[src/rtl/pe_pkg.sv]
`default_nettype none
`timescale 1ns/1ps
// +------------------------------------------------------------------------+
// | Package     : pe_pkg                                                    |
// | Description : Shared state encodings and widths for the PE datapath.    |
// | Revision    : 1.0 - initial release                                     |
// +------------------------------------------------------------------------+
package pe_pkg;

  // Counter width for the default group size; modules with a different
  // COUNT derive their own width through cnt_width().
  localparam int DEF_COUNT = 4;
  localparam int CNT_W     = $clog2(DEF_COUNT + 1);

  typedef enum logic [0:0] {
    L_IDLE     = 1'b0,
    L_WAIT_LOW = 1'b1
  } l_state_t;

  typedef enum logic [1:0] {
    R_IDLE = 2'd0,
    R_REQ  = 2'd1,
    R_REL  = 2'd2
  } r_state_t;

  function automatic int cnt_width(input int count);
    return $clog2(count + 1);
  endfunction

endpackage
`default_nettype wire

[src/rtl/hs_sync.sv]
`default_nettype none
`timescale 1ns/1ps
// +------------------------------------------------------------------------+
// | Module      : hs_sync                                                   |
// | Description : STAGES-deep flop synchronizer for one handshake wire,     |
// |               synchronously cleared to 0.                               |
// | Revision    : 1.0 - initial release                                     |
// +------------------------------------------------------------------------+
module hs_sync #(
  parameter int STAGES = 2
) (
  input  logic clk,
  input  logic rst,
  input  logic async_i,
  output logic sync_o
);

  logic [STAGES-1:0] sync_q;

  // Shift the asynchronous level through the flop chain.
  always_ff @(posedge clk) begin
    if (rst) begin
      sync_q <= '0;
    end else begin
      sync_q <= {sync_q[STAGES-2:0], async_i};
    end
  end

  assign sync_o = sync_q[STAGES-1];

endmodule
`default_nettype wire

[src/rtl/psum_accumulator.sv]
`default_nettype none
`timescale 1ns/1ps
// +------------------------------------------------------------------------+
// | Module      : psum_accumulator                                          |
// | Description : Sums COUNT words from a 4-phase input channel and emits   |
// |               each sum on a 4-phase output channel; both handshakes     |
// |               are synchronized into clk.                                |
// | Revision    : 1.0 - initial release                                     |
// +------------------------------------------------------------------------+
module psum_accumulator
  import pe_pkg::*;
#(
  parameter int WIDTH       = 8,
  parameter int COUNT       = 4,
  parameter int ACC_WIDTH   = 16,
  parameter int SYNC_STAGES = 2
) (
  input  logic                         clk,
  input  logic                         rst,
  input  logic                         l_req,
  input  logic [WIDTH-1:0]             l_data,
  output logic                         l_ack,
  output logic                         r_req,
  output logic [ACC_WIDTH-1:0]         r_data,
  input  logic                         r_ack,
  output logic [$clog2(COUNT+1)-1:0]   grp_cnt
);

  localparam int               GRP_W    = cnt_width(COUNT);
  localparam logic [GRP_W-1:0] LAST_IDX = GRP_W'(COUNT - 1);

  logic req_s;
  logic ack_s;

  hs_sync #(.STAGES(SYNC_STAGES)) u_req_sync (
    .clk     (clk),
    .rst     (rst),
    .async_i (l_req),
    .sync_o  (req_s)
  );

  hs_sync #(.STAGES(SYNC_STAGES)) u_ack_sync (
    .clk     (clk),
    .rst     (rst),
    .async_i (r_ack),
    .sync_o  (ack_s)
  );

  l_state_t             l_state_q;
  r_state_t             r_state_q;
  logic                 l_ack_q;
  logic                 r_req_q;
  logic [ACC_WIDTH-1:0] acc_q,       acc_d;
  logic [ACC_WIDTH-1:0] hold_q,      hold_d;
  logic [GRP_W-1:0]     cnt_q,       cnt_d;
  logic                 hold_full_q, hold_full_d;

  logic [ACC_WIDTH-1:0] sum;
  logic                 last_word;
  logic                 accept;
  logic                 hold_clr;

  assign sum       = acc_q + ACC_WIDTH'(l_data);
  assign last_word = (cnt_q == LAST_IDX);
  // The final word of a group needs an empty hold register; hold_full is
  // the registered flag, so a release on this edge is seen next cycle.
  assign accept    = (l_state_q == L_IDLE) && req_s && (!last_word || !hold_full_q);
  assign hold_clr  = (r_state_q == R_REL) && !ack_s;

  // Next-state for the accumulator, group counter and hold register.
  always_comb begin
    acc_d       = acc_q;
    cnt_d       = cnt_q;
    hold_d      = hold_q;
    hold_full_d = hold_full_q;
    if (hold_clr) begin
      hold_full_d = 1'b0;
    end
    if (accept) begin
      if (last_word) begin
        hold_d      = sum;
        hold_full_d = 1'b1;
        acc_d       = '0;
        cnt_d       = '0;
      end else begin
        acc_d = sum;
        cnt_d = cnt_q + GRP_W'(1);
      end
    end
  end

  // Datapath registers.
  always_ff @(posedge clk) begin
    if (rst) begin
      acc_q       <= '0;
      cnt_q       <= '0;
      hold_q      <= '0;
      hold_full_q <= 1'b0;
    end else begin
      acc_q       <= acc_d;
      cnt_q       <= cnt_d;
      hold_q      <= hold_d;
      hold_full_q <= hold_full_d;
    end
  end

  // Input channel FSM: ack on accept, release once the request drops.
  always_ff @(posedge clk) begin
    if (rst) begin
      l_state_q <= L_IDLE;
      l_ack_q   <= 1'b0;
    end else begin
      unique case (l_state_q)
        L_IDLE: begin
          if (accept) begin
            l_ack_q   <= 1'b1;
            l_state_q <= L_WAIT_LOW;
          end
        end
        L_WAIT_LOW: begin
          if (!req_s) begin
            l_ack_q   <= 1'b0;
            l_state_q <= L_IDLE;
          end
        end
        default: begin
          l_ack_q   <= 1'b0;
          l_state_q <= L_IDLE;
        end
      endcase
    end
  end

  // Output channel FSM: offer the held sum, free the hold after ack falls.
  always_ff @(posedge clk) begin
    if (rst) begin
      r_state_q <= R_IDLE;
      r_req_q   <= 1'b0;
    end else begin
      unique case (r_state_q)
        R_IDLE: begin
          if (hold_full_q) begin
            r_req_q   <= 1'b1;
            r_state_q <= R_REQ;
          end
        end
        R_REQ: begin
          if (ack_s) begin
            r_req_q   <= 1'b0;
            r_state_q <= R_REL;
          end
        end
        R_REL: begin
          if (!ack_s) begin
            r_state_q <= R_IDLE;
          end
        end
        default: begin
          r_req_q   <= 1'b0;
          r_state_q <= R_IDLE;
        end
      endcase
    end
  end

  assign l_ack   = l_ack_q;
  assign r_req   = r_req_q;
  assign r_data  = hold_q;
  assign grp_cnt = cnt_q;

endmodule
`default_nettype wire

[config.mk]
export PLATFORM = ihp-sg13g2
export DESIGN_NAME = psum_accumulator
export DESIGN_NICKNAME = d
export VERILOG_FILES = /design/src/rtl/pe_pkg.sv /design/src/rtl/hs_sync.sv /design/src/rtl/psum_accumulator.sv
export SDC_FILE = /design/constraint.sdc
export NUM_CORES = 1
export LEC_CHECK = 0
export ABC_AREA = 1
export BUFFER_PORTS_ARGS = -buffer_cell sg13g2_buf_2
export CAP_MARGIN = 5
export CORE_MARGIN = 20
export CORE_UTILIZATION = 46
export CTS_BUF_LIST = sg13g2_buf_8
export DETAILED_ROUTE_END_ITERATION = 10
export PLACE_DENSITY = 0.68
export SYNTH_ARGS = -nofsm -noshare
export SYNTH_HDL_FRONTEND = slang
export SYNTH_SLANG_ARGS = --single-unit
[constraint.sdc]
create_clock -name clk -period 2.8 [get_ports clk]
set_clock_uncertainty 0.2 [all_clocks]
set_input_delay 0.7 -clock clk [delete_from_list [all_inputs] [get_ports clk]]
set_output_delay 0.7 -clock clk [all_outputs]
set_load 0.01 [all_outputs]
=== After elaboration in Yosys (flattened, before gate mapping) ===
Cells that the tools add are included.

* Bits of input ports: 12
* Logic and storage cells: 52
* Register bits after elaboration: 45

* Bitwise gates (word level): 2
* Equality and inequality tests: 8
* Multiplexer cells: 18
* Reduce and logical (&&, ||, !) cells: 12
* $add $sub $neg: 2

{| class="wikitable"
|+ Operator list
! cell !! number
|-
| $add A16 B8 Y16 || 1
|-
| $mux W16 || 1
|-
| $mux W1 || 9
|-
| $ne A2 B2 Y1 const B || 4
|-
| $mux W2 || 3
|-
| $pmux W2 S3 || 1
|-
| $reduce_and A3 Y1 || 2
|-
| $pmux W1 S2 || 2
|-
| $reduce_and A2 Y1 || 2
|-
| $add A3 B1 Y3 const B || 1
|-
| $eq A3 B2 Y1 const B || 1
|-
| $logic_and A1 B1 Y1 || 3
|-
| $logic_not A1 Y1 || 3
|-
| $mux W3 || 1
|-
| $pmux W1 S3 || 1
|-
| $eq A2 B1 Y1 const B || 1
|-
| $eq A2 B2 Y1 const B || 1
|-
| $logic_not A2 Y1 || 1
|-
| $ne A2 B1 Y1 const B || 1
|-
| $not A1 Y1 || 2
|-
| $logic_or A1 B1 Y1 || 1
|}

=== Depth between registers and ports, before layout ===
* Word-level depth: 6
* Mapped depth: 17
* Mapped depth without buffers: 17

=== By module ===
From an unflattened synthesis, not the netlist that was laid out.

* Cell total of the unflattened synthesis: 275
* Area, all modules: 4107.8 um2

{| class="wikitable"
|+ By module, submodules not included
! module !! area an instance (um2) !! instances !! seq. area each (um2) !! cells an instance
|-
| psum_accumulator || 3824.8 || 1 || 2008.5 || 261
|-
| hs_sync || 141.5 || 2 || 98.0 || 7
|}

=== Worst setup path after synthesis ===
Ideal clock, no wire load.

* Path kind: input to register
* Start: input port l_data[0]
* End: register acc_q[14]
* Path slack: 0.592 ns
* Arrival time: 1.882 ns
* Required time: 2.474 ns
* Path buffers: 0
* Stages on the path: 16
* Library setup time: 0.126 ns
* Cell sequence: nand2_2 o21ai_1 nand2_1 nand2_2 nand3_1 nand2_2 nand2_2 nand2_2 nand2_2 nand2_2 nand3_1 nor3_2 nand2_2 nand2_1 nand3_1 a21oi_1

* Cells in the longest elaborated chain, start to end: 2

{| class="wikitable"
|+ Ends and longest elaborated chain
! element !! RTL line !! source
|-
| start, declared || psum_accumulator.sv:21 || <nowiki>input logic [WIDTH-1:0] l_data,</nowiki>
|-
| $add A16 B8 Y16 || psum_accumulator.sv:63 || <nowiki>assign sum = acc_q + ACC_WIDTH'(l_data);</nowiki>
|-
| $mux W16 || psum_accumulator.sv:80 || <nowiki>if (last_word) begin</nowiki>
|-
| end signal, assigned || psum_accumulator.sv:95 || <nowiki>acc_q <= '0;</nowiki>
|-
| end signal, assigned || psum_accumulator.sv:100 || <nowiki>acc_q <= acc_d;</nowiki>
|-
| end, declared || psum_accumulator.sv:53 || <nowiki>logic [ACC_WIDTH-1:0] acc_q, acc_d;</nowiki>
|}

Every way passes these cells.
A chain may end at the register's enable or synchronous reset.

=== Final worst setup path ===
Same ends and word-level chain as after synthesis.

==> metrics.yaml <==
clocking:
  postCtsSetupBuffers: 0
  htree_num_levels: 3
  cts-buffers-inserted: 9
  cts_resized: 0
  cts_buffer_depth: 2
  cts_hold_buf: 0
  cts_tree: "built"
  clockRootBuffer: "buf_8"
  clkLatencyLatePin_ns: 0.17
  cts_sinks: 45
  clkTransAtPathRegs_ns: 0.03
drt:
  dr_wl_metal4_um: 49
  drtAntennaViolNets: 0
  drc_errors: 0
  wire_per_inst_um: 17.7
  wl_metal2_um: 3590
  first_iter_violations: 74
  viasPerCell: 4.90
  wirelength_um: 6420
  dr_total_vias: 1779
  dr.pass1.iters: 4
  route.metal3.wl_um: 2790
job:
  drv_cap: 0
yosys:
  synth_compound_area_share_pct: 14.0
  yosysUniqueCellTypes: 21
  synth-seq-cells: 45
  synth_comb_area_leader: "simple AND/OR/NAND/NOR gates"
  yosysWarnings: 1
  synthXorXnorAreaFrac_pct: 3.92
  synth_simple_gate_area_share_pct: 21.0
  syn_avg_cell_area_um2: 15.1
  ys_seq_area_share_pct: 54.2
  synthCells: 270
  synthMuxAreaShare_pct: 0
  synth_area_mm2: 0.00407
sta:
  drv_fanout: 0
  finalHoldViolCount: 0
  fmaxAchievable_ghz: 0.442
  final.setup.tns_ns: 0
  worst_slack_ns: 0.540
  hold_ws_ns: 0.0593
  drv_slew: 0
  relSlewSlack_pct: 90.5
  rsz0062_at_grt: "no"
  setup_viol: 0
  finalCriticalPeriod_ns: 2.26
  fin_crit_sh_pct: 80.7
  worst_pin_slew_ns: 0.237
critical_path:
  end_kind: "flip-flop"
  slowest_stage: "nor3_2"
  required_ns: 2.64
  crit_path_cell_trace: "buf_2 > nand2_2 > o21ai_1 > nand2_1 > nand2_2 > nand3_1 > nand2_2 > nand2_2 > nand2_2 > nand2_2 > nand2_2 > nand3_1 > nor3_2 > nand2_2 > nand2_1 > nand3_1 > a21oi_1"
  critical_path.most_common_cell: "nand2_2"
  critPathKind: "in -> reg"
  crit_buf_inv: 1
  path_delay_family: "simple AND/OR/NAND/NOR gates"
  cp.arrival_ns: 2.10
  slowest_delay_ns: 0.21
  path_max_fanout: 5
  critical_path.startpoint_type: "input pin"
floorplanning:
  dieHeight_um: 134
  initial_core_util_pct: 47.9
  die_x_um: 134
  rows: 24
  boundaryPins: 33
  coreArea_mm2: 0.00849
  tap_cells: 0
  die_area_mm2: 0.0180
power:
  power_frac_clock_pct: 29.7
  p_per_area_mw_per_mm2: 271
  irDropWorstVdd_mv: 1.53
  combPwrFrac_pct: 4.4
  power_mw: 1.34
  pwr-share-seq_pct: 65.9
  power_switching_mw: 0.201
  swShare_pct: 14.9
  p_int_mw: 1.14
  p_leak_nw: 238
finish:
  drive_above_1_share_pct: 15.2
  layout.nets: 374
  seq_area_mm2: 0.00220
  finalInstanceArea_mm2: 0.00494
  utilization_pct: 58.2
  area_growth_pct: 21.5
  instances_no_fill: 363
  antennaDiodeCount: 0
  final.fill_count: 502
  multi_input_area_mm2: 0.00159
placement:
  dp_hpwl_um: 5120
  io_buffer_count: 32
  gp_congestion: 0.469
  placed_cell_area_mm2: 0.00472
  placedCellCount: 351
  dp_slack_ns: 0.348
global_routing:
  grt_usage_pct: 5.37
  grt_pass1_vias: 1843
  grt.overflow.total: 0
  antenna_found_initial: 0
  grt_pass1_wl_um: 10700
  grt_max_degree: 9
status:
  status: "finished clean"
min_path:
  hold_path_class: "reg -> reg"
## flip-flops by register name, indices dropped and copies added (netlist names)
signal             count
grp_cnt                3
l_ack                  1
r_data                16
r_req                  1
acc_q                 16
r_state_q              2
hold_full_q            1
u_req_sync.sync_q      2
u_ack_sync.sync_q      2
l_state_q              1
## cell usage after synthesis
library cell	instances	area [µm²]
nor2_2	1	10.9
inv_1	39	212
nor3_1	4	36.3
buf_1	8	58.1
tiehi	1	7.26
xor2_1	7	102
nand2_1	54	392
nor2b_1	6	54.4
a221oi_1	1	14.5
dfrbpq_1	45	2200
and2_1	4	36.3
nor3_2	1	16.3
xnor2_1	4	58.1
nand2_2	12	131
nand2b_1	2	18.1
nand3_1	8	72.6
or2_1	1	9.07
o21ai_1	23	209
a21o_1	1	12.7
a21oi_1	37	336
nor2_1	11	79.8
## final timing paths
kind / start / end / slack (ns) / cells past startpoint
worst max-delay path: l_data[0] / acc_q[14]$_SDFFE_PP0P_ / 0.54 / 17
worst min-delay path: u_ack_sync.sync_q[0]$_SDFF_PP0_ / u_ack_sync.sync_q[1]$_SDFF_PP0_ / 0.06 / 1
worst max register to register: acc_q[0]$_SDFFE_PP0P_ / acc_q[14]$_SDFFE_PP0P_ / 0.92 / 16
worst min register to register: u_ack_sync.sync_q[0]$_SDFF_PP0_ / u_ack_sync.sync_q[1]$_SDFF_PP0_ / 0.06 / 1
## layout by cell type, fill, tap and decap left out, drive strengths merged, types with 2 or more instances in the layout
| master | instances |
|---|---|
| buf | 54 |
| dfrbpq | 45 |
| nand3 | 8 |
| and2 | 4 |
| nor2b | 6 |
| a21oi | 37 |
| nor2 | 12 |
| nand2b | 2 |
| o21ai | 23 |
| nand2 | 66 |
| nor3 | 5 |
| tiehi | 45 |
| inv | 42 |
| xor2 | 7 |
| xnor2 | 4 |
## metal layers
layer / vias up / part of all wire (%) / track usage [%]
Metal1: 1031 / - / -
Metal2: 742 / 56 / 13.9
Metal3: 6 / 43 / 8.31
Metal4: 0 / 0.76 / 0
Metal5: - / 0 / 0
## area by class of cell
cell class | count | area share [%]
Sequential cell | 45 | 44.6
Tie cell | 45 | 6.61
Timing Repair Buffer | 45 | 7.78
Clock buffer | 9 | 4.29
Multi-Input combinational cell | 177 | 32.1
Clock inverter | 3 | 0.330
Inverter | 39 | 4.29
## cells by family after synthesis
group | Yosys count
simple gates | 104
other cells | 1
xor+xnor | 11
flops | 45
buf+inv | 47
compound gates | 62
## power groups by stage
stage	logic, mW	registers, mW	clock network (mW)
2_1_floorplan	0.0406	0.892	0
3_3_place_gp	0.0572	0.893	0
3_5_place_dp	0.0579	0.893	0
4_1_cts	0.0581	0.885	0.414
5_1_grt	0.0661	0.885	0.439
6_report	0.0587	0.885	0.399
(Power assumes the default switching activity.)
